<file path="config.mk">
export PLATFORM = asap7
export DESIGN_NAME = readout_sequencer
export DESIGN_NICKNAME = d
export VERILOG_FILES = /design/src/rtl/readout_sequencer.sv
export SDC_FILE = /design/constraint.sdc
export NUM_CORES = 1
export LEC_CHECK = 0
export ABC_AREA = 1
export BUFFER_PORTS_ARGS = -buffer_cell BUFx2_ASAP7_75t_R
export CAP_MARGIN = 20
export CORE_MARGIN = 0.5
export CORE_UTILIZATION = 35
export CORNER = TC
export CTS_CLUSTER_SIZE = 20
export DETAILED_ROUTE_END_ITERATION = 12
export PLACE_DENSITY = 0.63
export SETUP_SLACK_MARGIN = 20.0
export SLEW_MARGIN = 10
export SYNTH_ARGS = -nofsm -noshare
export SYNTH_HDL_FRONTEND = slang
export SYNTH_SLANG_ARGS = --single-unit
</file>
<file path="constraint.sdc">
# times in ps, capacitances in fF
create_clock -name Clk -period 460 [get_ports Clk]
set_clock_uncertainty 5 [all_clocks]
set_input_delay 46 -clock Clk [delete_from_list [all_inputs] [get_ports Clk]]
set_output_delay 46 -clock Clk [all_outputs]
set_load 5 [all_outputs]
</file>
<file path="src/rtl/readout_sequencer.sv">
// Pixel-row readout sequencer: walks rows, holds each NRE low through settle and one ADC conversion.
// Optional READOUT_ERASE_EN adds an Erase pulse after each completed frame.
module readout_sequencer #(
  parameter int unsigned NUM_ROWS      = 2,
  parameter int unsigned SETTLE_CYCLES = 2,
  parameter int unsigned ADC_TIMEOUT   = 8,
  parameter int unsigned ERASE_CYCLES  = 3
) (
  input  logic                Clk,
  input  logic                Reset,
  input  logic                Start,
  input  logic                Abort,
  input  logic                Adc_done,
  output logic                Adc_start,
  output logic [NUM_ROWS-1:0] NRE,
  output logic [3:0]          Row_idx,
  output logic                Busy,
  output logic                Frame_done,
  output logic                Timeout_err,
  output logic                Erase
);

  localparam logic [2:0] StIdle    = 3'd0;
  localparam logic [2:0] StSelect  = 3'd1;
  localparam logic [2:0] StConvert = 3'd2;
  localparam logic [2:0] StNext    = 3'd3;
  localparam logic [2:0] StDone    = 3'd4;
`ifdef READOUT_ERASE_EN
  localparam logic [2:0] StErase   = 3'd5;
`endif

  localparam logic [3:0] SettleLast  = 4'(SETTLE_CYCLES - 1);
  localparam logic [7:0] TimeoutLast = 8'(ADC_TIMEOUT - 1);
  localparam logic [3:0] RowLast     = 4'(NUM_ROWS - 1);

  logic [2:0]          state_q, state_d;
  logic [3:0]          row_d;
  logic [3:0]          settle_q, settle_d;
  logic [7:0]          wait_q, wait_d;
  logic                timeout_err_d;
  logic                adc_start_d;
  logic [NUM_ROWS-1:0] nre_d;
`ifdef READOUT_ERASE_EN
  localparam logic [7:0] EraseLast = 8'(ERASE_CYCLES - 1);
  logic [7:0]          erase_cnt_q, erase_cnt_d;
`endif

  always_comb begin
    state_d       = state_q;
    row_d         = Row_idx;
    settle_d      = settle_q;
    wait_d        = wait_q;
    timeout_err_d = Timeout_err;
`ifdef READOUT_ERASE_EN
    erase_cnt_d   = erase_cnt_q;
`endif
    // Abort outranks every other event once a readout is in flight.
    if (state_q != StIdle && Abort) begin
      state_d  = StIdle;
      row_d    = 4'd0;
      settle_d = 4'd0;
      wait_d   = 8'd0;
`ifdef READOUT_ERASE_EN
      erase_cnt_d = 8'd0;
`endif
    end else begin
      case (state_q)
        StIdle: begin
          if (Start) begin
            state_d       = StSelect;
            row_d         = 4'd0;
            settle_d      = 4'd0;
            timeout_err_d = 1'b0;
          end
        end
        StSelect: begin
          if (settle_q == SettleLast) begin
            state_d  = StConvert;
            settle_d = 4'd0;
            wait_d   = 8'd0;
          end else begin
            settle_d = settle_q + 4'd1;
          end
        end
        StConvert: begin
          // wait_q is zero in the Adc_start cycle, so a done there is ignored.
          if (wait_q != 8'd0 && Adc_done) begin
            state_d = StNext;
            wait_d  = 8'd0;
          end else if (wait_q == TimeoutLast) begin
            state_d       = StNext;
            wait_d        = 8'd0;
            timeout_err_d = 1'b1;
          end else begin
            wait_d = wait_q + 8'd1;
          end
        end
        StNext: begin
          if (Row_idx == RowLast) begin
            state_d = StDone;
          end else begin
            state_d  = StSelect;
            row_d    = Row_idx + 4'd1;
            settle_d = 4'd0;
          end
        end
        StDone: begin
          row_d = 4'd0;
`ifdef READOUT_ERASE_EN
          state_d     = StErase;
          erase_cnt_d = 8'd0;
`else
          state_d = StIdle;
`endif
        end
`ifdef READOUT_ERASE_EN
        StErase: begin
          if (erase_cnt_q == EraseLast) begin
            state_d     = StIdle;
            erase_cnt_d = 8'd0;
          end else begin
            erase_cnt_d = erase_cnt_q + 8'd1;
          end
        end
`endif
        default: begin
          state_d = StIdle;
          row_d   = 4'd0;
        end
      endcase
    end
  end

  // Outputs are decoded from the next state so they can be registered alongside it.
  always_comb begin
    nre_d = '1;
    if (state_d == StSelect || state_d == StConvert) begin
      for (int unsigned i = 0; i < NUM_ROWS; i++) begin
        if (row_d == 4'(i)) nre_d[i] = 1'b0;
      end
    end
    adc_start_d = (state_q == StSelect) && (state_d == StConvert);
  end

  always_ff @(posedge Clk) begin
    if (!Reset) begin
      state_q     <= StIdle;
      settle_q    <= 4'd0;
      wait_q      <= 8'd0;
      Row_idx     <= 4'd0;
      NRE         <= '1;
      Adc_start   <= 1'b0;
      Busy        <= 1'b0;
      Frame_done  <= 1'b0;
      Timeout_err <= 1'b0;
    end else begin
      state_q     <= state_d;
      settle_q    <= settle_d;
      wait_q      <= wait_d;
      Row_idx     <= row_d;
      NRE         <= nre_d;
      Adc_start   <= adc_start_d;
      Busy        <= (state_d != StIdle);
      Frame_done  <= (state_d == StDone);
      Timeout_err <= timeout_err_d;
    end
  end

`ifdef READOUT_ERASE_EN
  always_ff @(posedge Clk) begin
    if (!Reset) begin
      erase_cnt_q <= 8'd0;
      Erase       <= 1'b0;
    end else begin
      erase_cnt_q <= erase_cnt_d;
      Erase       <= (state_d == StErase);
    end
  end
`else
  assign Erase = 1'b0;
`endif

endmodule

</file>
==> impl_metrics.sql, run 1 <==
INSERT INTO impl_metrics (metric_group, metric, value, unit) VALUES
('run_status', 'outcome', 'completed', ''),
('worst_setup_path', 'timing.critical_path.to_type', 'register', ''),
('drt', 'total_wire_length', '382', 'um'),
('synthesis', 'post_synth_most_frequent_cells', '34 x NOR2x1_ASAP7_75t_R, 27 x INVx1_ASAP7_75t_R, 24 x DFFHQNx1_ASAP7_75t_R', ''),
('synthesis', 'mappedNetlistNets', '213', ''),
('worst_setup_path', 'crit_chain', 'NAND2x2 > NOR2x2 > NOR2x2 > NOR2x2 > NAND2x2 > NOR2x1 > XOR2x2 > NOR2x2', ''),
('worst_setup_path', 'worstSetupStartpointType', 'register', ''),
('synthesis', 'post_synth_top_area_share', '28.29', '%'),
('sta', 'finalCriticalPeriod', '326.0', 'ps'),
('worst_setup_path', 'timing.critical_path.max_delay_family', 'simple AND/OR/NAND/NOR gates', ''),
('global_routing', 'grt.total_usage', '5.885', '%'),
('power_and_ir_drop', 'leakagePower', '0.02393', 'uW'),
('power_and_ir_drop', 'post-layout-total-power', '192.2', 'uW'),
('worst_setup_path', 'timing.critical_path.required', '494', 'ps'),
('floorplanning', 'fp-row-count', '30', ''),
('sta', 'timing.max_slew.rel_slack', '65.76', '%'),
('synthesis', 'synth-seq-cells', '24', ''),
('synthesis', 'main_flop_type_after_synthesis', 'DFFHQNx1_ASAP7_75t_R', ''),
('floorplanning', 'overall_die_height', '9.407', 'um'),
('sta', 'final_count_of_hold_timing_violations', '0', ''),
('worst_setup_path', 'criticalPathCategory', 'reg2reg', ''),
('clock_network', 'cts_root_buffer', 'BUFx2_ASAP7_75t_R', ''),
('power_and_ir_drop', 'power-per-cell-area', '7066', 'mW/mm^2'),
('worst_setup_path', 'r2r-start', 'Frame_done$_SDFF_PN0_', ''),
('sta', 'grt_setup_unrepaired', 'false', ''),
('place', 'dpl_cell_area', '26.87', 'sq um'),
('clock_network', 'post_cts.repair.setup_buffers', '0', ''),
('place', 'finalWeightedCongestion', '0.5249', ''),
('final_layout', 'final_layout_size_suffix_gt1_share', '26.70', '%'),
('synthesis', 'synthDominantAreaCellType', 'DFFHQNx1_ASAP7_75t_R', ''),
('clock_network', 'cts_tree', 'done', ''),
('clock_network', 'skew_pair_late_insertion_delay', '51', 'ps'),
('floorplanning', 'initial_utilization', '36.73', '%'),
('synthesis', 'ys_types', '30', ''),
('sta', 'setup_violations', '0', ''),
('worst_hold_path', 'worst_hold_path_type', 'in2reg', ''),
('worst_setup_path', 'worst_path_largest_cell_delay', '100', 'ps'),
('worst_setup_path', 'cp.arrival', '361', 'ps'),
('worst_setup_path', 'crit_top_cell', 'NOR2x2_ASAP7_75t_R', ''),
('floorplanning', 'pin_count', '16', ''),
('global_routing', 'global_route.overflow_total', '0', ''),
('final_layout', 'antenna_diode_count', '0', ''),
('worst_hold_path', 'holdCritStartpoint', 'Start', ''),
('synthesis', 'postSynthAreaPerCell', '0.1190', 'sq um'),
('synthesis', 'post_synth_main_area_contributors', 'DFFHQNx1_ASAP7_75t_R 28%, NOR2x1_ASAP7_75t_R 12%, NAND2x1_ASAP7_75t_R 8.1%', ''),
('clock_network', 'postCtsHoldBufs', '0', ''),
('power_and_ir_drop', 'worst_supply_voltage_drop_on_vdd', '1.537', 'mV'),
('sta', 'layout_setup_ws', '134.0', 'ps'),
('final_layout', 'filler_cell_count', '340', ''),
('sta', 'setup_total_neg_slack', '0', 'ps'),
('global_routing', 'grt_pass1_wl', '653', 'um'),
('drt', 'first_iter_violations', '8', ''),
('job', 'cap_viol_max_count', '0', ''),
('drt', 'drt_pre_antenna_iters', '3', ''),
('final_layout', 'final_net_count', '227', ''),
('worst_setup_path', 'crit_slowest_cell', 'DFFHQNx1_ASAP7_75t_R', ''),
('place', 'numPortBuffers', '14', ''),
('synthesis', 'syn-instance-count', '208', ''),
('worst_setup_path', 'critical_path.startpoint', 'Frame_done$_SDFF_PN0_', ''),
('drt', 'vias_per_inst', '5.562', ''),
('sta', 'worst_hold_margin', '16.06', 'ps'),
('floorplanning', 'dieArea', '88.49', 'sq um'),
('clock_network', 'clkSlewWorstSetupHoldPaths', '43', 'ps'),
('sta', 'maxClockFrequency', '3.067', 'GHz'),
('global_routing', 'grt_pass1_vias', '1476', ''),
('synthesis', 'netlist_area', '24.74', 'sq um'),
('final_layout', 'final_cell_area', '27.21', 'sq um'),
('global_routing', 'grt_start_max_net_pins', '14', ''),
('synthesis', 'async_set_or_reset_register_ratio_after_synthesis', '0', '%'),
('floorplanning', 'core-area', '67.36', 'sq um'),
('final_layout', 'syn2layout_area_growth', '9.960', '%');
per-layer routing:
metal  global-route usage (%)  part of all wire, %  vias up  wire, um
M1                          -                    -      681         -
M2                      14.71                   48      823       182
M3                      10.60                   45       44       170
M4                      1.214                  4.5       15        17
M5                      2.187                  2.9        0        11
M6                          0                    0        0         0
M7                          0                    0        -         0
flip-flops by register name, indices dropped and copies added (netlist names):
| name | cells |
|---|---|
| Busy | 1 |
| Adc_start | 1 |
| Frame_done | 1 |
| Row_idx | 4 |
| wait_q | 8 |
| NRE | 2 |
| settle_q | 4 |
| Timeout_err | 1 |
| state_q | 2 |
tightest hold or removal path: cells and delay by family:
kind            cells  cell delay [ps]
compound gates      2               29
buf+inv             1               17
final timing paths:
kind	endpoint	slack [ps]	cells past startpoint
setup / recovery	wait_q[5]$_SDFFE_PP0P_	134	8
hold / removal	Timeout_err$_SDFFE_PN0P_	16	3
setup reg to reg	wait_q[5]$_SDFFE_PP0P_	134	8
hold reg to reg	Timeout_err$_SDFFE_PN0P_	47	1
layout by cell type, fill, tap and decap left out, drive strengths merged, types with 8 or more instances in the layout:
cell type | Yosys | routed
BUF | 5 | 18
NOR2 | 39 | 39
OAI21 | 13 | 13
OA21 | 10 | 10
AND2 | 9 | 9
AOI21 | 14 | 14
DFFHQN | 24 | 24
NAND2 | 26 | 26
AND3 | 8 | 8
INV | 32 | 32
per-stage QoR:
stage               util, %  std cells
finish                40.39        281
global route          40.39        281
CTS                   40.39        281
detailed placement    39.89        277
global placement      39.89        277
floorplan                 -        208
where the power goes:
part | switching (uW) | total, uW | internal, uW
Clock | 19.3 | 30.0 | 10.7
Combinational | 56.7 | 84.2 | 27.5
Sequential | 7.02 | 78.0 | 71.0
Total | 83.1 | 192 | 109
final cells by class:
class	instances	area, sq um	area share, %
Clock buffer	4	0.3353	1.233
Inverter	32	1.589	5.841
Multi-Input combinational cell	146	15.47	56.86
Sequential cell	24	6.998	25.72
Tap cell	60	1.750	6.431
Tie cell	1	0.04374	0.1608
Timing Repair Buffer	14	1.021	3.751
kinds of logic (layout without fill, tap and decap cells):
| group | count (synthesis) | in the layout | share of synthesized area [%] |
|---|---|---|---|
| AOI/OAI and AO/OA | 45 | 45 | 19.92 |
| xor gates and xnor gates | 5 | 5 | 3.241 |
| buffers and inverters | 37 | 50 | 9.016 |
| DFF | 24 | 24 | 28.29 |
| other | 1 | 1 | 0.1768 |
| and+or+nand+nor | 96 | 96 | 39.36 |
No activity file was read; power rests on OpenSTA's default activity.
==> run 2, diff against run 1 <==
Settings changed: PLACE_DENSITY 0.63 to 0.64.
Clock period 460 ps to 280 ps, I/O delays scaled along.
==> run 2 against run 1 <==
Compared with the run above: maximum frequency is 19% higher; final cell count is 14% higher; largest power group unchanged; non-clock buffer count is 40 higher; setup slack worse by 130 ps; final area is 17% higher; worst hold slack worse by 2.2 ps; largest cell class unchanged; via count is 14% higher.
==> impl_metrics.sql, run 2 (synthesized netlist as in run 1, its figures left out) <==
INSERT INTO impl_metrics (metric_group, metric, value, unit) VALUES
('run_status', 'outcome', 'completed', ''),
('worst_setup_path', 'maximum_fanout_encountered_on_the_critical_timing_path', '5', ''),
('worst_setup_path', 'timing.critical_path.to_type', 'register', ''),
('clock_network', 'cts_root_buffer', 'BUFx2_ASAP7_75t_R', ''),
('worst_setup_path', 'criticalPathCategory', 'reg2reg', ''),
('clock_network', 'clock_tree.buffer_depth', '2', ''),
('final_layout', 'antenna_diode_count', '0', ''),
('drt', 'vias_per_inst', '5.570', ''),
('sta', 'maxClockFrequency', '3.662', 'GHz'),
('power_and_ir_drop', 'clockPowerShare', '12.5', '%'),
('place', 'place_worst_setup_slack', '1.556', 'ps'),
('drt', 'drt_drc', '0', ''),
('drt', 'total_wire_length', '432', 'um'),
('worst_setup_path', 'worst_r2r_endpoint', 'wait_q[5]$_SDFFE_PP0P_', ''),
('power_and_ir_drop', 'p_int', '222.1', 'uW'),
('drt', 'first_iter_violations', '9', ''),
('sta', 'setup_violations', '0', ''),
('sta', 'layout_setup_ws', '6.944', 'ps'),
('power_and_ir_drop', 'worst_supply_voltage_drop_on_vdd', '3.179', 'mV'),
('global_routing', 'grt_start_max_net_pins', '14', ''),
('global_routing', 'grt.total_usage', '6.568', '%'),
('clock_network', 'numCtsBuffers', '3', ''),
('floorplanning', 'initial_utilization', '36.73', '%'),
('final_layout', 'syn2layout_area_growth', '28.29', '%'),
('power_and_ir_drop', 'power_share_of_the_combinational_group', '54.1', '%'),
('drt', 'dr_total_vias', '1788', ''),
('power_and_ir_drop', 'switchingPower', '153.4', 'uW'),
('final_layout', 'final_net_count', '267', ''),
('job', 'cap_viol_max_count', '0', ''),
('final_layout', 'final_layout_size_suffix_gt1_share', '43.30', '%'),
('sta', 'worst-slew-pin-transition', '74.07', 'ps'),
('worst_setup_path', 'cp.arrival', '310', 'ps'),
('final_layout', 'register_bank_with_the_most_flops', 'wait_q', ''),
('clock_network', 'cts_tree', 'done', ''),
('worst_setup_path', 'worstSetupStartpointType', 'register', ''),
('final_layout', 'multiInputGateArea', '16.08', 'sq um'),
('sta', 'final_count_of_hold_timing_violations', '0', ''),
('sta', 'worst_hold_margin', '13.83', 'ps'),
('global_routing', 'grt_pass1_vias', '1690', ''),
('place', 'detailed_place_hpwl', '334.9', 'um'),
('clock_network', 'tritoncts_num_sinks', '24', ''),
('worst_hold_path', 'whs_path_depth', '4', ''),
('worst_setup_path', 'r2r-start', 'state_q[0]$_SDFF_PN0_', ''),
('floorplanning', 'die_w', '9.407', 'um'),
('final_layout', 'layout_common_cells', '31 x NOR2x1_ASAP7_75t_R, 31 x BUFx3_ASAP7_75t_R, 26 x INVx1_ASAP7_75t_R', ''),
('sta', 'drv_slew', '0', ''),
('power_and_ir_drop', 'power.share.switching', '40.85', '%'),
('drt', 'drt_pre_antenna_iters', '3', ''),
('final_layout', 'register_area', '7.057', 'sq um'),
('final_layout', 'filler_cell_count', '340', ''),
('place', 'numPortBuffers', '14', ''),
('worst_hold_path', 'timing.hold.worst_endpoint', 'Timeout_err$_SDFFE_PN0P_', ''),
('final_layout', 'flip_flop_count_of_the_largest_register_after_layout', '8', ''),
('floorplanning', 'dieArea', '88.49', 'sq um'),
('floorplanning', 'overall_die_height', '9.407', 'um'),
('sta', 'setup_total_neg_slack', '0', 'ps'),
('floorplanning', 'pin_count', '16', ''),
('clock_network', 'skew_pair_late_insertion_delay', '51', 'ps'),
('drt', 'post_drt_wl_per_cell', '1.346', 'um'),
('global_routing', 'grt_pass1_wl', '744', 'um'),
('clock_network', 'clock_tree.htree_level_count', '1', ''),
('sta', 'timing.final.crit_share', '97.52', '%'),
('worst_hold_path', 'worst_hold_path_type', 'in2reg', ''),
('power_and_ir_drop', 'power-per-cell-area', '11830', 'mW/mm^2'),
('sta', 'finalCriticalPeriod', '273.1', 'ps'),
('power_and_ir_drop', 'pwr-share-seq', '33.5', '%'),
('power_and_ir_drop', 'leakagePower', '0.03226', 'uW'),
('final_layout', 'top_regs', 'wait_q: 8 flops, Row_idx: 4 flops, settle_q: 4 flops', ''),
('global_routing', 'global_route.overflow_total', '0', ''),
('sta', 'timing.max_slew.rel_slack', '76.85', '%'),
('clock_network', 'clkSlewWorstSetupHoldPaths', '45', 'ps'),
('sta', 'grt_setup_unrepaired', 'true', ''),
('worst_setup_path', 'timing.critical_path.required', '317', 'ps'),
('place', 'finalWeightedCongestion', '0.5258', ''),
('floorplanning', 'fp-row-count', '30', ''),
('worst_setup_path', 'setup.reg_to_reg.worst_slack', '7', 'ps'),
('drt', 'antenna_violating_nets_left', '0', ''),
('floorplanning', 'core-area', '67.36', 'sq um'),
('worst_setup_path', 'worst-r2r-cell-count', '8', ''),
('worst_hold_path', 'holdCritStartpoint', 'Start', '');
-- run 2: area by class of cell --
class	instances	area share, %
multi-input combinational	146	50.67
clock buffer	4	0.9187
inverter	32	5.099
timing repair buffer	54	15.43
sequential	24	22.23
tie	1	0.1378
tap	60	5.512
-- run 2: power by group through the flow --
stage | sequential (uW) | combinational (uW) | clock (uW)
2_1_floorplan | 129 | 131 | 0
3_3_place_gp | 131 | 168 | 0
3_5_place_dp | 131 | 168 | 0
4_1_cts | 125 | 191 | 47.7
5_1_grt | 126 | 212 | 50.7
6_report | 126 | 203 | 46.9
-- run 2: through the flow --
step	std cells	area [sq um]	power, uW	utilization [%]
floorplan	208	24.74	259.1	-
global placement	298	28.80	299.0	42.75
detailed placement	298	28.80	299.1	42.75
CTS	317	30.88	363.8	45.84
global route	321	31.74	388.7	47.12
finish	321	31.74	375.6	47.12
-- run 2: how the worst max path moves through the flow --
stage,start,endpoint
6_report,state_q[0]$_SDFF_PN0_,wait_q[5]$_SDFFE_PP0P_
5_1_grt,Frame_done$_SDFF_PN0_,wait_q[5]$_SDFFE_PP0P_
4_1_cts,Frame_done$_SDFF_PN0_,wait_q[5]$_SDFFE_PP0P_
3_5_place_dp,state_q[0]$_SDFF_PN0_,wait_q[5]$_SDFFE_PP0P_
3_3_place_gp,state_q[0]$_SDFF_PN0_,wait_q[3]$_SDFFE_PP0P_
2_1_floorplan,state_q[0]$_SDFF_PN0_,wait_q[5]$_SDFFE_PP0P_
-- run 2: worst max-delay path: stages (launching register included) --
cell and delay, ps:
DFFHQNx2_ASAP7_75t_R 88, NAND2x1_ASAP7_75t_R 22, NOR2x1_ASAP7_75t_R 22, NOR2x2_ASAP7_75t_R 26, NOR2x2_ASAP7_75t_R 26, NAND2x2_ASAP7_75t_R 19, NOR2x1_ASAP7_75t_R 13, XOR2x2_ASAP7_75t_R 32
NOR2x2_ASAP7_75t_R 9
-- run 2: layer usage --
layer / routed length, um / up-vias / part of all wire [%] / GRT usage (%)
M2: 189 / 942 / 44 / 16.27
M6: 0 / 0 / 0 / 0
M5: 9 / 0 / 2.1 / 1.846
M7: 0 / - / 0 / 0
M4: 31 / 11 / 7.2 / 0.9804
M1: - / 761 / - / -
M3: 202 / 74 / 47 / 12.71
-- run 2: what timing repair did --
item | in CTS | in global routing
resized for setup | 10 | 11
pin swaps | 8 | 9
setup buffers | 13 | 4
hold endpoints to repair | 2 | 0
endpoints found under the setup margin | 17 | 18
hold buffers | 2 | 0
gates cloned | 0 | 0
==> run 3, diff against run 2 <==
Settings changed: CAP_MARGIN 20 to 10, PLACE_DENSITY 0.64 to unset, PLACE_DENSITY_LB_ADDON set to 0.12.
==> run 3 against run 2 <==
Compared with the run above: maximum frequency rose by 0.12%; global-route usage down 0.29 points; sequential share of layout area increased by 0.44 points; core utilization decreased by 1.1 points; wire length rose by 0.46%; final area down 2.3%; power decreased by 3.8%; final cell count is 0.93% lower; clock power down 4.5%; worst hold slack worse by 2.0 ps; largest power group unchanged; highest routed layer unchanged.
==> impl_metrics.sql, run 3 (synthesized netlist as in run 1, its figures left out) <==
INSERT INTO impl_metrics (metric_group, metric, value, unit) VALUES
('drt', 'dr_total_vias', '1729', ''),
('final_layout', 'mostFrequentLayoutCell', 'NOR2x1_ASAP7_75t_R', ''),
('global_routing', 'grt.total_usage', '6.277', '%'),
('floorplanning', 'fp-row-count', '30', ''),
('worst_hold_path', 'whs_path_depth', '4', ''),
('sta', 'final_count_of_hold_timing_violations', '0', ''),
('worst_setup_path', 'crit_chain', 'NAND2x2 > NOR2x2 > NOR2x2 > NOR2x2 > NAND2x2 > NOR2x1 > XOR2x2 > NOR2x2', ''),
('drt', 'm4_length', '15', 'um'),
('global_routing', 'grt_pass1_wl', '702', 'um'),
('drt', 'drt_pre_antenna_iters', '3', ''),
('sta', 'timing.max_slew.rel_slack', '74.95', '%'),
('drt', 'antenna_violating_nets_left', '0', ''),
('drt', 'vias_per_inst', '5.437', ''),
('sta', 'maxClockFrequency', '3.667', 'GHz'),
('worst_setup_path', 'crit_slowest_cell', 'DFFHQNx2_ASAP7_75t_R', ''),
('place', 'numPortBuffers', '14', ''),
('sta', 'grt_setup_unrepaired', 'true', ''),
('sta', 'finalCriticalPeriod', '272.7', 'ps'),
('floorplanning', 'die_w', '9.407', 'um'),
('final_layout', 'final_cell_area', '31.00', 'sq um'),
('clock_network', 'clkSlewWorstSetupHoldPaths', '44', 'ps'),
('worst_setup_path', 'crit_top_cell', 'NOR2x2_ASAP7_75t_R', ''),
('floorplanning', 'overall_die_height', '9.407', 'um'),
('place', 'dpl_cell_area', '28.59', 'sq um'),
('drt', 'post_drt_wl_per_cell', '1.365', 'um'),
('worst_setup_path', 'timing.critical_path.to_type', 'register', ''),
('worst_setup_path', 'worst_path_largest_cell_delay', '86', 'ps'),
('global_routing', 'grt_start_max_net_pins', '14', ''),
('job', 'cap_viol_max_count', '0', ''),
('clock_network', 'clock_tree.buffer_depth', '2', ''),
('final_layout', 'final_layout_size_suffix_gt1_share', '40.31', '%'),
('final_layout', 'filler_cell_count', '385', ''),
('global_routing', 'global_route.overflow_total', '0', ''),
('clock_network', 'clock_tree.htree_level_count', '1', ''),
('power_and_ir_drop', 'power-per-cell-area', '11650', 'mW/mm^2'),
('floorplanning', 'core-area', '67.36', 'sq um'),
('drt', 'total_wire_length', '434', 'um'),
('drt', 'm3RoutedLength', '215', 'um'),
('run_status', 'outcome', 'completed', ''),
('sta', 'worst-slew-pin-transition', '80.17', 'ps'),
('final_layout', 'antenna_diode_count', '0', ''),
('worst_setup_path', 'criticalPathCategory', 'reg2reg', ''),
('clock_network', 'numCtsBuffers', '3', ''),
('worst_setup_path', 'maximum_fanout_encountered_on_the_critical_timing_path', '5', ''),
('global_routing', 'grt_pass1_vias', '1670', ''),
('final_layout', 'flip_flop_count_of_the_largest_register_after_layout', '8', ''),
('drt', 'first_iter_violations', '17', ''),
('floorplanning', 'dieArea', '88.49', 'sq um'),
('floorplanning', 'initial_utilization', '36.73', '%'),
('sta', 'setup_total_neg_slack', '0', 'ps'),
('power_and_ir_drop', 'leakagePower', '0.03124', 'uW'),
('final_layout', 'syn2layout_area_growth', '25.28', '%'),
('clock_network', 'tritoncts_num_sinks', '24', ''),
('floorplanning', 'pin_count', '16', ''),
('final_layout', 'layout_common_cells', '33 x NOR2x1_ASAP7_75t_R, 30 x BUFx3_ASAP7_75t_R, 26 x INVx1_ASAP7_75t_R', ''),
('sta', 'timing.final.crit_share', '97.40', '%'),
('final_layout', 'register_bank_with_the_most_flops', 'wait_q', ''),
('power_and_ir_drop', 'worst_supply_voltage_drop_on_vdd', '3.079', 'mV'),
('sta', 'setup_violations', '0', ''),
('worst_setup_path', 'timing.critical_path.required', '315', 'ps'),
('sta', 'drv_slew', '0', ''),
('drt', 'wl_m2', '195', 'um'),
('clock_network', 'cts_tree', 'done', ''),
('clock_network', 'cts_root_buffer', 'BUFx2_ASAP7_75t_R', ''),
('worst_hold_path', 'worst_hold_path_type', 'in2reg', ''),
('worst_setup_path', 'cp.arrival', '308', 'ps'),
('final_layout', 'final_net_count', '264', ''),
('worst_setup_path', 'worst-r2r-cell-count', '8', ''),
('drt', 'drt_drc', '0', ''),
('final_layout', 'top_regs', 'wait_q: 8 flops, Row_idx: 4 flops, settle_q: 4 flops', ''),
('place', 'finalWeightedCongestion', '0.5102', ''),
('final_layout', 'finalCoreUtilization', '46.02', '%'),
('clock_network', 'skew_pair_late_insertion_delay', '51', 'ps'),
('worst_setup_path', 'worstSetupStartpointType', 'register', ''),
('place', 'detailed_place_hpwl', '348', 'um');
-- run 3: cell types whose count changed in the layout (fill, tap and decap cells not counted), sizes merged --
cell,delta
BUF,-3
-- run 3: path summary, 6_finish.rpt --
check / from / end / slack (ps)
worst max-delay path: Frame_done$_SDFF_PN0_ / wait_q[5]$_SDFFE_PP0P_ / 7
worst min-delay path: Start / Timeout_err$_SDFFE_PN0P_ / 12
worst max register to register: Frame_done$_SDFF_PN0_ / wait_q[5]$_SDFFE_PP0P_ / 7
worst min register to register: Timeout_err$_SDFFE_PN0P_ / Timeout_err$_SDFFE_PN0P_ / 46
-- run 3: stage by stage --
step | hold slack, ps | power (uW) | instances | setup WS [ps]
3_5_place_dp | 48.41 | 293.6 | 295 | -3.298
3_3_place_gp | 48.01 | 294.1 | 295 | -3.632
4_1_cts | 10.59 | 351.5 | 307 | 7.087
5_1_grt | 10.40 | 374.4 | 318 | -1.790
2_1_floorplan | 36.39 | 259.1 | 208 | 9.294
6_report | 11.86 | 361.1 | 318 | 7.270
-- run 3: what timing repair did --
action / 4_1_cts / 5_1_grt
resized for setup: 7 / 2
setup endpoints to repair: 14 / 14
setup buffers: 6 / 11
endpoints found under the hold margin: 2 / 0
hold buffers: 2 / 0
pin swaps: 5 / 7
-- run 3: cell type report --
cell class,instances,area [sq um],area share (%)
multi-input combinational,146,15.75,50.80
sequential,24,7.028,22.67
timing repair buffer,51,4.520,14.58
tap,60,1.750,5.644
inverter,32,1.618,5.221
clock buffer,4,0.2916,0.9407
tie,1,0.04374,0.1411
-- run 3: layer usage --
metal	GRT usage, %	share of wire (%)
M7	0	0
M6	0	0
M2	14.19	45
M4	1.681	3.5
M3	13.28	50
M5	0.9718	1.8
-- run 3: worst max-delay path, delay by kind of cell (launching register included) --
family,cells,cell delay (ps)
and+or+nand+nor,7,140
DFF,1,86
xor gates and xnor gates,1,32
-- run 3: where the power goes --
group / switching, uW / internal [uW] / leakage, uW / total, uW
Sequential: 6.90 / 117 / 0.00538 / 124
Clock: 30.1 / 14.6 / 0.000273 / 44.8
Combinational: 111 / 81.9 / 0.0256 / 193
Total: 148 / 213 / 0.0312 / 361
